**config.mk**
```make
export PLATFORM = ihp-sg13g2
export DESIGN_NAME = mem_access_stage
export DESIGN_NICKNAME = d
export VERILOG_FILES = /design/src/rtl/mem_access_stage.sv
export SDC_FILE = /design/constraint.sdc
export NUM_CORES = 1
export LEC_CHECK = 0
export BUFFER_PORTS_ARGS = -buffer_cell sg13g2_buf_2
export CORE_AREA = 22 22 177 149
export CTS_BUF_LIST = sg13g2_buf_16
export DETAILED_ROUTE_END_ITERATION = 8
export DIE_AREA = 0 0 199 171
export GPL_ROUTABILITY_DRIVEN = 0
export MAX_ROUTING_LAYER = Metal4
export PLACE_DENSITY = 0.86
export SLEW_MARGIN = 10
export SYNTH_ARGS = -nofsm -noshare
export SYNTH_HDL_FRONTEND = slang
export SYNTH_SLANG_ARGS = --single-unit
export TNS_END_PERCENT = 50
```
**constraint.sdc**
```tcl
create_clock -name clk -period 2.2 [get_ports clk]
set_input_delay 0.11 -clock clk [delete_from_list [all_inputs] [get_ports clk]]
set_output_delay 0.11 -clock clk [all_outputs]
set_load 0.02 [all_outputs]
```
**src/rtl/mem_access_stage.sv**
```systemverilog
// Memory-access stage: turns execute-stage LDR/STR/LDRB/STRB into a req/ack RAM
// transaction, stalls execute while the RAM is busy and returns formatted load data.
module mem_access_stage (
    input  logic        clk,
    input  logic        rst,
    input  logic        ex_valid,
    input  logic        ex_load,
    input  logic        ex_store,
    input  logic        ex_byte,
    input  logic [31:0] ex_addr,
    input  logic [31:0] ex_str_data,
    input  logic [3:0]  ex_rd,
    output logic        stall,
    output logic        mem_req,
    output logic        mem_we,
    output logic [31:0] mem_addr,
    output logic [31:0] mem_wdata,
    output logic [3:0]  mem_be,
    input  logic        mem_ack,
    input  logic [31:0] mem_rdata,
    output logic [31:0] ram_data2,
    output logic        forward_w_data,
    output logic [3:0]  wb_addr,
    output logic        wb_en
);

    typedef enum logic [1:0] {
        IDLE,
        WAIT,
        DONE
    } state_t;

    state_t      state;
    logic        lat_load;
    logic        lat_byte;
    logic [1:0]  lat_off;
    logic [3:0]  lat_rd;

    logic        accept;
    logic [3:0]  acc_be;
    logic [31:0] acc_wdata;
    logic [31:0] load_fmt;

    always_comb begin
        accept    = ex_valid & (ex_load | ex_store);
        acc_be    = ex_byte ? (4'b0001 << ex_addr[1:0]) : 4'hF;
        acc_wdata = ex_byte ? {4{ex_str_data[7:0]}} : ex_str_data;
        stall     = (state == WAIT);
    end

    // Rotate right by whole bytes; the low byte of the rotated word is the addressed lane.
    always_comb begin
        load_fmt = mem_rdata;
        case (lat_off)
            2'd0: load_fmt = mem_rdata;
            2'd1: load_fmt = {mem_rdata[7:0],  mem_rdata[31:8]};
            2'd2: load_fmt = {mem_rdata[15:0], mem_rdata[31:16]};
            2'd3: load_fmt = {mem_rdata[23:0], mem_rdata[31:24]};
            default: load_fmt = mem_rdata;
        endcase
        if (lat_byte) begin
            load_fmt = {24'd0, load_fmt[7:0]};
        end
    end

    always_ff @(posedge clk) begin
        if (rst) begin
            state          <= IDLE;
            lat_load       <= 1'b0;
            lat_byte       <= 1'b0;
            lat_off        <= '0;
            lat_rd         <= '0;
            mem_req        <= 1'b0;
            mem_we         <= 1'b0;
            mem_addr       <= '0;
            mem_wdata      <= '0;
            mem_be         <= '0;
            ram_data2      <= '0;
            forward_w_data <= 1'b0;
            wb_addr        <= '0;
            wb_en          <= 1'b0;
        end else begin
            case (state)
                IDLE, DONE: begin
                    wb_en          <= 1'b0;
                    forward_w_data <= 1'b0;
                    if (accept) begin
                        state     <= WAIT;
                        mem_req   <= 1'b1;
                        mem_we    <= ~ex_load;
                        mem_addr  <= {ex_addr[31:2], 2'b00};
                        mem_wdata <= acc_wdata;
                        mem_be    <= acc_be;
                        lat_load  <= ex_load;
                        lat_byte  <= ex_byte;
                        lat_off   <= ex_addr[1:0];
                        lat_rd    <= ex_rd;
                    end else begin
                        state <= IDLE;
                    end
                end
                WAIT: begin
                    if (mem_ack) begin
                        state   <= DONE;
                        mem_req <= 1'b0;
                        if (lat_load) begin
                            ram_data2      <= load_fmt;
                            wb_en          <= 1'b1;
                            forward_w_data <= 1'b1;
                            wb_addr        <= lat_rd;
                        end
                    end
                end
                default: state <= IDLE;
            endcase
        end
    end

endmodule
```
==> out/metrics.yaml, run 1 <==
yosys:
  synth_cells: 619
  synth-seq-cells: 115
  synth_most_common_cell: "nand2_1"
  synth.cell_area_um2: 10400
  synth_top_area_cell: "dfrbpq_1"
  ys_seq_area_share_pct: 54.4
  netlist_top_cells_area: "dfrbpq_1 (54%), mux2_1 (11%), nand2_1 (8.9%)"
  muxShareOfSynthArea_pct: 11.2
  synthSimpleGateAreaFrac_pct: 16.5
  yosysTopAreaCellShare_pct: 54.4
  yosys_warnings: 1
  syn_avg_cell_area_um2: 16.7
  ys_top_cells_by_count: "nand2_1 (127), dfrbpq_1 (115), mux2_1 (64), a21oi_1 (61), nor2_1 (59)"
  synth_compound_area_share_pct: 10.5
  synth_comb_area_leader: "simple AND/OR/NAND/NOR gates"
  synth-xor-area-share_pct: 0
  synth-main-ff-cell: "dfrbpq_1"
  yosysUniqueCellTypes: 22
critical_path:
  cp_max_fo: 8
  slowest_stage: "nor4_2"
  worstSetupPathType: "reg2reg"
  path_depth: 6
  crit_chain: "nand3b_1 -> nor4_2 -> buf_4 -> buf_1 -> a22oi_1 -> inv_1"
  cp-end-kind: "flip-flop"
  start_kind: "flip-flop"
  crit_required_ps: 2360
  rr_worst_depth: 6
  cp.arrival_ps: 1660
  cpPeakStageDelay_ps: 380
  critical-path-top-delay-family: "simple AND/OR/NAND/NOR gates"
  path_buf_inv: 3
cells_and_area:
  diodes: 0
  regArea_um2: 5630
  nFillCells: 651
  fin_nets: 1148
  multiInputGateArea_um2: 3960
  drive_above_1_share_pct: 26.0
  area_delta_synth_final_pct: 53.7
timing:
  slew_violations: 0
  period_share_pct: 68.4
  relSlewSlack_pct: 82.9
  grt_setup_unrepaired: "no"
  drv_fanout: 1
  final.setup_skew_ps: 20.4
  hold_viol: 0
  setup_viol: 0
  fmax_ghz: 0.665
  period_minus_slack_ps: 1500
  holdWs_ps: 21.2
  max_slew.worst_pin.slew_ps: 428
  tns_ps: 0
clock_tree:
  htree_levels: 5
  clockBufferDepth: 3
  cts_buffers: 49
  cts-root-buf: "buf_16"
  path_clk_slew_ps: 20
  cts_tree: "done"
  cts_setup_buffers: 0
  clock_sinks: 115
  clk_latency_ps: 290
worst_hold_path:
  holdPathStages: 3
  hold_path.class: "in2reg"
die:
  nWellTaps: 0
  ioPinCount: 216
  rows: 33
  die-area_um2: 34000
  die_h_um: 171
  start_util_pct: 53.7
  core_area_um2: 19300
  die_w_um: 199
route:
  first_pass_iters: 5
  wl_per_cell_um: 32.1
  viasPerCell: 5.78
  drtAntennaViolNets: 0
  vias: 6079
  initialDrtViolationCount: 372
  drc_errors: 0
  wl_um: 33800
grt:
  grt_antenna_before_repair: 0
  grt_usage_pct: 17.7
  grt-ovfl-total: 0
  grt_pass1_wl_um: 47600
  grt_pass1_vias: 6103
  grt_max_degree: 17
placed_design:
  io_buffers: 213
  hpwl_um: 21500
power:
  power.density_nw_per_um2: 499
  peakVddDrop_v: 0.00739
  p_leak_nw: 373
run:
  cap_violations: 0
run_status:
  violations: "max-fanout violations"
  status: "complete, but fails checks"
## registers in the layout, indices dropped and copies added (netlist names)
register   cells
state          2
lat_rd         4
mem_wdata     32
mem_req        1
wb_en          1
mem_be         4
mem_we         1
lat_byte       1
ram_data2     32
lat_off        2
mem_addr      30
lat_load       1
wb_addr        4
## metrics by stage
| step | total power [mW] | cells | util, % | instance area (um2) | setup slack (ps) |
|---|---|---|---|---|---|
| floorplan | 3.33 | 734 | - | 11200 | 1250 |
| global route | 8.11 | 1052 | 82.6 | 15900 | 540 |
| CTS | 7.84 | 1047 | 82.2 | 15800 | 797 |
| finish | 7.95 | 1052 | 82.6 | 15900 | 695 |
| global placement | 3.53 | 959 | 68.1 | 13100 | 843 |
| detailed placement | 3.54 | 959 | 68.1 | 13100 | 836 |
## layout make-up
type | count | share of cell area (%)
flip-flops and latches | 115 | 35.4
multi-input cells | 402 | 24.9
repair buffers | 305 | 18.3
clock buffers | 49 | 14.0
tie cells | 117 | 5.33
inverters | 51 | 1.74
clock inverters | 13 | 0.444
## cells by family (layout without fill, tap and decap cells)
group           Yosys count  after routing
buf+inv                 100            418
flops                   115            115
compound gates          115            115
other cells               2            117
mux                      64             64
simple gates            223            223
## worst min-delay path, delay by kind of cell
family,cells,cell delay [ps]
and+or+nand+nor,1,30
buffers and inverters,1,60
AOI/OAI and AO/OA,1,50
## worst paths after layout
path | from | to | slack (ps)
worst max-delay path | state[0]$_SDFFE_PP0P_ | ram_data2[31]$_SDFFE_PP0P_ | 700
worst min-delay path | ex_str_data[2] | mem_wdata[2]$_SDFFE_PP0P_ | 20
worst max register to register | state[0]$_SDFFE_PP0P_ | ram_data2[31]$_SDFFE_PP0P_ | 700
worst min register to register | mem_addr[31]$_SDFFE_PP0P_ | mem_addr[31]$_SDFFE_PP0P_ | 300
## power by group
part / internal, mW / switching, mW
clock: 3.24 / 1.10
combinational: 0.260 / 0.347
sequential: 2.96 / 0.0456
total: 6.46 / 1.49
## layer usage
layer	up-vias	wire length, um	GRT usage [%]
Metal1	2867	-	-
Metal2	2896	18000	34.0
Metal3	316	13400	18.1
Metal4	0	2410	0.853
Metal5	-	0	-
## cells in the final DEF (no fill, tap or decap)
| cell type | n |
|---|---|
| buf_2 | 219 |
| nand2_1 | 127 |
| dfrbpq_1 | 115 |
| tiehi | 115 |
| inv_1 | 64 |
| mux2_1 | 64 |
| a21oi_1 | 61 |
| nor2_1 | 59 |
| buf_1 | 53 |
| buf_16 | 49 |
| dlygate4sd3_1 | 31 |
| o21ai_1 | 29 |
| nor3_1 | 28 |
| a22oi_1 | 24 |
| nor2b_1 | 2 |
| nand2b_1 | 2 |
| and2_1 | 2 |
| tielo | 2 |
| nor2b_2 | 1 |
| a21oi_2 | 1 |
| nand3b_1 | 1 |
| nor4_2 | 1 |
| buf_4 | 1 |
| buf_8 | 1 |
## what timing repair did
action,CTS,global route
endpoints found under the hold margin,26,5
resized for setup,0,0
hold buffers,26,5
No activity file was read; power rests on OpenSTA's default activity.
==> run 2, diff against run 1 <==
- ABC_AREA: not set -> 1
- CORE_AREA: 22 22 177 149 -> 22 22 196 164
- DIE_AREA: 0 0 199 171 -> 0 0 218 186
- PLACE_DENSITY: 0.86 -> 0.78
- clock period: 2.2 -> 1.2 ns (I/O delays scaled with it)
==> out/metrics.yaml, run 2 <==
run_status:
  status: "complete, but fails checks"
  violations: "max-fanout violations"
worst_hold_path:
  hold_path.class: "in2reg"
  holdPathStages: 5  # +2
critical_path:
  path_depth: 11  # +5
  crit_required_ps: 1360  # -1000 ps
  cpPeakStageDelay_ps: 360  # -20 ps
  cp_max_fo: 8  # unchanged
  rr_worst_depth: 8  # +2
  rr_startpoint: "lat_off[0]$_SDFFE_PP0P_"
  critPathCapture: "ram_data2[22]$_SDFFE_PP0P_"
  critical-path-top-delay-family: "buffers and inverters"
  startpoint: "mem_ack"
  crit_chain: "dlygate4sd3_1 -> buf_2 -> nand3_1 -> nor2b_2 -> buf_2 -> nand2_2 -> buf_4 -> buf_4 -> nor2_2 -> nor2b_1 -> nor2b_2"
  slowest_stage: "dlygate4sd3_1"
  worstSetupPathType: "in2reg"
  cp.arrival_ps: 1300  # -360 ps
  rrSetupSlack_ps: 80  # -620 ps
  timing.rr.end: "ram_data2[25]$_SDFFE_PP0P_"
  path_buf_inv: 5  # +2
  start_kind: "primary input"
  cp-end-kind: "flip-flop"
yosys:
  muxShareOfSynthArea_pct: 0  # -11 points
  synth-seq-cells: 115  # unchanged
  synth_comb_area_leader: "simple AND/OR/NAND/NOR gates"
  synth_top_area_cell: "dfrbpq_1"
  ys_top_cells_by_count: "nand2_1 (117), dfrbpq_1 (115), o21ai_1 (108), inv_1 (97), a21oi_1 (81)"
  synth-xor-area-share_pct: 0  # unchanged
  synth.cell_area_um2: 11400  # +9.8%
  synth-main-ff-cell: "dfrbpq_1"
  ys_seq_area_share_pct: 49.5  # -4.9 points
  yosysUniqueCellTypes: 21  # -4.5%
  syn_avg_cell_area_um2: 14.1  # -16%
  yosysTopAreaCellShare_pct: 49.5  # -4.9 points
  yosys_warnings: 1  # unchanged
  synth_cells: 805  # +30%
  netlist_top_cells_area: "dfrbpq_1 (50%), o21ai_1 (8.6%), nand2_1 (7.5%)"
  synth_most_common_cell: "nand2_1"
  synth_compound_area_share_pct: 16.6  # +6.1 points
  synthSimpleGateAreaFrac_pct: 23.8  # +7.4 points
cells_and_area:
  multiInputGateArea_um2: 4610  # +16%
  regArea_um2: 5640  # about the same
  final_common_cell: "buf_2"
  stdcell_count: 1287  # +22%
  diodes: 0  # unchanged
  drive_above_1_share_pct: 25.9  # -0.076 points
  fin_area_um2: 17500  # +10%
  fin_nets: 1383  # +20%
  fin_util_pct: 72.1  # -11 points
  final_cell_mix: "buf_2 (225), nand2_1 (117), tiehi (115), dfrbpq_1 (114), inv_1 (110)"
  nFillCells: 1099  # +69%
  area_delta_synth_final_pct: 53.9
  reg.largest.list: "mem_wdata (32), ram_data2 (32), mem_addr (30)"
timing:
  period_minus_slack_ps: 1140
  drv_fanout: 1  # unchanged
  final.setup_skew_ps: 5.17  # -15.2 ps
  hold_viol: 0  # unchanged
  setup_viol: 0  # unchanged
  max_slew.worst_pin.slew_ps: 213  # -215 ps
  grt_setup_unrepaired: "no"
  relSlewSlack_pct: 91.5  # +8.6 points
  fmax_ghz: 0.880
  slew_violations: 0  # unchanged
  tns_ps: 0  # unchanged
  period_share_pct: 94.7
clock_tree:
  clock_sinks: 115  # unchanged
  cts-root-buf: "buf_16"
  path_clk_slew_ps: 20  # about the same
  clk_latency_ps: 280  # about the same
  cts_tree: "done"
  htree_levels: 5  # unchanged
  clockBufferDepth: 3  # unchanged
  cts_buffers: 49  # unchanged
die:
  die-area_um2: 40500  # +19%
  core_area_um2: 24300  # +26%
  rows: 37  # +12%
  die_h_um: 186  # +8.8%
  die_w_um: 218  # +9.5%
  nWellTaps: 0  # unchanged
  start_util_pct: 46.8  # -6.9 points
  ioPinCount: 216  # unchanged
route:
  vias: 6785  # +12%
  viasPerCell: 5.27  # -8.8%
  drtAntennaViolNets: 0  # unchanged
  first_pass_iters: 5  # unchanged
  wl_per_cell_um: 25.2  # -22%
  wl_um: 32400  # -4.0%
  drc_errors: 0  # unchanged
  initialDrtViolationCount: 434  # +17%
grt:
  grt_pass1_wl_um: 48200  # +1.2%
  grt_max_degree: 17  # unchanged
  grt_antenna_before_repair: 0  # unchanged
  grt-ovfl-total: 0  # unchanged
  grt_usage_pct: 14.7  # -3.0 points
  grt_pass1_vias: 6889  # +13%
placed_design:
  hpwl_um: 23400  # +8.9%
  io_buffers: 213  # unchanged
  dp.cells: 1171  # +22%
  placed_area_um2: 14400  # +9.4%
run:
  cap_violations: 0  # unchanged
power:
  peakVddDrop_v: 0.0199  # +170%
  fin_total_pwr_mw: 14.7  # +85%
  power.density_nw_per_um2: 841  # +69%
  p_leak_nw: 578  # +55%
run 2: changes by cell type in the layout (fill, tap and decap cells not counted), sizes merged, moves of 2 or more:
cell | previous run | this run
nor2b | 3 | 49
buf | 323 | 368
nand3 | 0 | 73
mux2 | 64 | 0
dlygate4sd3 | 31 | 47
a22oi | 24 | 16
nor2 | 59 | 77
nand2 | 127 | 118
a21oi | 62 | 81
o21ai | 29 | 108
and2 | 2 | 0
nor3 | 28 | 2
inv | 64 | 115
run 2: cells by family (layout without fill, tap and decap cells):
logic type	after synthesis	count (layout)
AND/OR/NAND/NOR	320	320
flip-flops	115	115
buffers and inverters	163	530
other	2	117
AO/OA/AOI/OAI	205	205
run 2: power breakdown:
group	total, mW	internal (mW)	switching, mW
logic	1.35	0.539	0.807
clock network	7.81	5.93	1.88
registers	5.56	5.48	0.0891
total	14.7	11.9	2.78
run 2: metrics by stage:
step | worst slack (ps) | hold WS [ps]
2_1_floorplan | 255 | 159
3_3_place_gp | 114 | 224
3_5_place_dp | 15.7 | 224
4_1_cts | 15.6 | 48.7
5_1_grt | 4.01 | 66.8
6_report | 63.3 | 73.1
run 2: cell type report:
class	instances	area share, %
flip-flops and latches	115	32.2
multi-input cells	525	26.3
repair buffers	366	20.3
clock buffers	49	12.7
tie cells	117	4.85
inverters	102	3.24
clock inverters	13	0.404
run 2: routing by layer:
| metal | up-vias | GRT usage, % | wire (um) |
|---|---|---|---|
| Metal1 | 3522 | - | - |
| Metal4 | 0 | 0.562 | 1340 |
| Metal3 | 224 | 16.9 | 14600 |
| Metal5 | - | - | 0 |
| Metal2 | 3039 | 25.9 | 16500 |
run 2: repair_timing:
item,in CTS,in global routing
setup buffers,1,6
hold buffers,47,0
endpoints found under the setup margin,1,47
gates resized for setup,0,9
endpoints found under the hold margin,54,0
pin swaps,0,2
run 2: worst min path at each step:
stage / from / slack (ps) / end
floorplan: ex_str_data[0] / 160 / mem_wdata[0]$_SDFFE_PP0P_
global placement: ex_addr[29] / 220 / mem_addr[29]$_SDFFE_PP0P_
detailed placement: ex_addr[3] / 220 / mem_addr[3]$_SDFFE_PP0P_
CTS: ex_str_data[18] / 50 / mem_wdata[18]$_SDFFE_PP0P_
global route: ex_str_data[12] / 70 / mem_wdata[12]$_SDFFE_PP0P_
finish: ex_str_data[12] / 70 / mem_wdata[12]$_SDFFE_PP0P_
run 2: worst reg2reg max path, stage by stage (launching register included):
cell and delay, ps:
dfrbpq_1 260, buf_1 170, buf_1 180, nand3_1 110, nand2_1 60, nor2_1 60
nor2_2 70, nor2b_1 50, nor2b_2 40
==> run 3, diff against run 2 <==
- CORE_AREA: 22 22 196 164 -> 22 22 212 177
- DIE_AREA: 0 0 218 186 -> 0 0 234 199
- PLACE_DENSITY: 0.78 -> 0.67
==> out/metrics.yaml, run 3 (synthesis gave the netlist of run 2 again) <==
grt:
  grt_max_degree: 17  # unchanged
  grt-ovfl-total: 0  # unchanged
  grt_pass1_wl_um: 46700  # -3.1%
  grt_pass1_vias: 6781  # -1.6%
  grt_antenna_before_repair: 0  # unchanged
  grt_usage_pct: 12.3  # -2.4 points
power:
  p_leak_nw: 842  # +45%
  power_frac_clock_pct: 53.3  # +0.2 points
  power.density_nw_per_um2: 843  # +0.22%
  combPwrFrac_pct: 9.0  # about the same
  sw_frac_of_total_pct: 18.8  # -0.068 points
  p_int_mw: 12.0  # about the same
  peakVddDrop_v: 0.0140  # -30%
  power_frac_seq_pct: 37.8  # about the same
  power.switching_mw: 2.76  # -0.41%
placed_design:
  pre_cts_slack_ps: 58.7  # +43.0 ps
  hpwl_um: 24500  # +4.5%
  placed_area_um2: 14400  # +0.38%
  io_buffers: 213  # unchanged
critical_path:
  cp-end-kind: "flip-flop"
  startpoint: "state[0]$_SDFFE_PP0P_"
  cpPeakStageDelay_ps: 210  # -150 ps
  critical-path-top-delay-family: "buffers and inverters"
  cp.arrival_ps: 1260  # -40 ps
  start_kind: "flip-flop"
  cp_max_fo: 8  # unchanged
  rr_startpoint: "state[0]$_SDFFE_PP0P_"
  crit_chain: "nand3_1 -> nor2b_2 -> buf_1 -> buf_2 -> o21ai_1 -> a21oi_1"
  path_buf_inv: 2  # -3
  slowest_stage: "dfrbpq_1"
  worstSetupPathType: "reg2reg"
  crit_required_ps: 1350  # about the same
clock_tree:
  htree_levels: 5  # unchanged
  cts_buffers: 49  # unchanged
  clk_latency_ps: 280  # about the same
  path_clk_slew_ps: 20  # about the same
  cts-root-buf: "buf_16"
  clockBufferDepth: 3  # unchanged
  clock_sinks: 115  # unchanged
  cts_setup_buffers: 0  # -1
  cts_tree: "done"
cells_and_area:
  reg.largest.list: "mem_wdata (32), ram_data2 (32), mem_addr (30)"
  final_cell_mix: "buf_2 (228), nand2_1 (117), dfrbpq_1 (115), tiehi (115), inv_1 (110)"
  area_delta_synth_final_pct: 53.5
  diodes: 0  # unchanged
  drive_above_1_share_pct: 26.2  # +0.33 points
  nFillCells: 1517  # +38%
  fin_util_pct: 60.9  # -11 points
  fin_area_um2: 17500  # -0.27%
  fin_nets: 1378  # -0.36%
  final_common_cell: "buf_2"
worst_hold_path:
  hold_path.class: "in2reg"
  hold_start: "ex_rd[0]"
route:
  vias: 6380  # -6.0%
  wl_per_cell_um: 24.5  # -2.8%
  viasPerCell: 4.98  # -5.6%
  drtAntennaViolNets: 0  # unchanged
  first_pass_iters: 4  # -1
  wl_um: 31400  # -3.2%
  initialDrtViolationCount: 305  # -30%
  drc_errors: 0  # unchanged
timing:
  setup_slack_ps: 92.2  # +29.0 ps
  final.setup_skew_ps: 5.58  # +0.411 ps
  slew_violations: 0  # unchanged
  period_minus_slack_ps: 1110  # -29.0 ps
  period_share_pct: 92.3  # -2.4 points
  max_slew.worst_pin.slew_ps: 204  # -8.77 ps
  setup_viol: 0  # unchanged
  tns_ps: 0  # unchanged
  holdWs_ps: 27.7  # -45.4 ps
  drv_fanout: 1  # unchanged
  relSlewSlack_pct: 91.9  # +0.35 points
  fmax_ghz: 0.903  # +2.6%
  hold_viol: 0  # unchanged
die:
  die-area_um2: 46600  # +15%
  core_area_um2: 28700  # +18%
  rows: 40  # +8.1%
  nWellTaps: 0  # unchanged
  start_util_pct: 39.7  # -7.1 points
  ioPinCount: 216  # unchanged
  die_w_um: 234  # +7.3%
  die_h_um: 199  # +7.0%
run_status:
  violations: "max-fanout violations"
  status: "complete, but fails checks"
run:
  cap_violations: 0  # unchanged
[run 3: cell types whose count changed in the layout (fill, tap and decap cells not counted), sizes merged]
cell         change
buf              -4
dlygate4sd3      -1
[run 3: stage by stage]
stage,power (mW),instances
global route,15.1,1282
CTS,14.8,1282
finish,14.7,1282
detailed placement,6.80,1174
global placement,6.78,1172
floorplan,6.27,920
[run 3: repair_timing]
item                                   4_1_cts  5_1_grt
hold buffers                                46        0
endpoints found under the hold margin       53        0
setup endpoints to repair                    0       11
gates resized for setup                      0        3
[run 3: area by class of cell]
| type | count | area [um2] | area share [%] |
|---|---|---|---|
| sequential | 115 | 5630 | 32.3 |
| tie | 117 | 849 | 4.86 |
| inverter | 102 | 564 | 3.23 |
| clock buffer | 49 | 2220 | 12.7 |
| timing repair buffer | 361 | 3530 | 20.2 |
| multi-input combinational | 525 | 4600 | 26.3 |
| clock inverter | 13 | 70.8 | 0.405 |
[run 3: worst min-delay path, cell delays in order]
cell and delay (ps):
buf_2 60, o21ai_1 110, a21oi_1 40
[run 3: worst paths after layout]
kind / end / slack [ps] / depth (start not counted)
worst max-delay path: wb_addr[3]$_SDFFE_PP0P_ / 90 / 6
worst min register to register: mem_wdata[29]$_SDFFE_PP0P_ / 280 / 2
worst min-delay path: lat_rd[0]$_SDFFE_PP0P_ / 30 / 3
worst max register to register: wb_addr[3]$_SDFFE_PP0P_ / 90 / 6
[run 3: layer usage]
layer | wire length (um) | vias to the layer above | GRT usage (%) | part of all wire [%]
Metal1 | - | 3512 | - | -
Metal3 | 14800 | 94 | 15.3 | 47
Metal5 | 0 | - | - | 0
Metal4 | 454 | 0 | 0.143 | 1.4
Metal2 | 16200 | 2774 | 20.7 | 52
[run 3: power by group through the flow]
stage	combinational, mW	clock, mW	sequential, mW
after CTS	1.31	7.89	5.56
final	1.32	7.84	5.56
after floorplan	0.589	0	5.68
after global routing	1.45	8.10	5.57
after detailed placement	1.21	0	5.59
after global placement	1.19	0	5.59
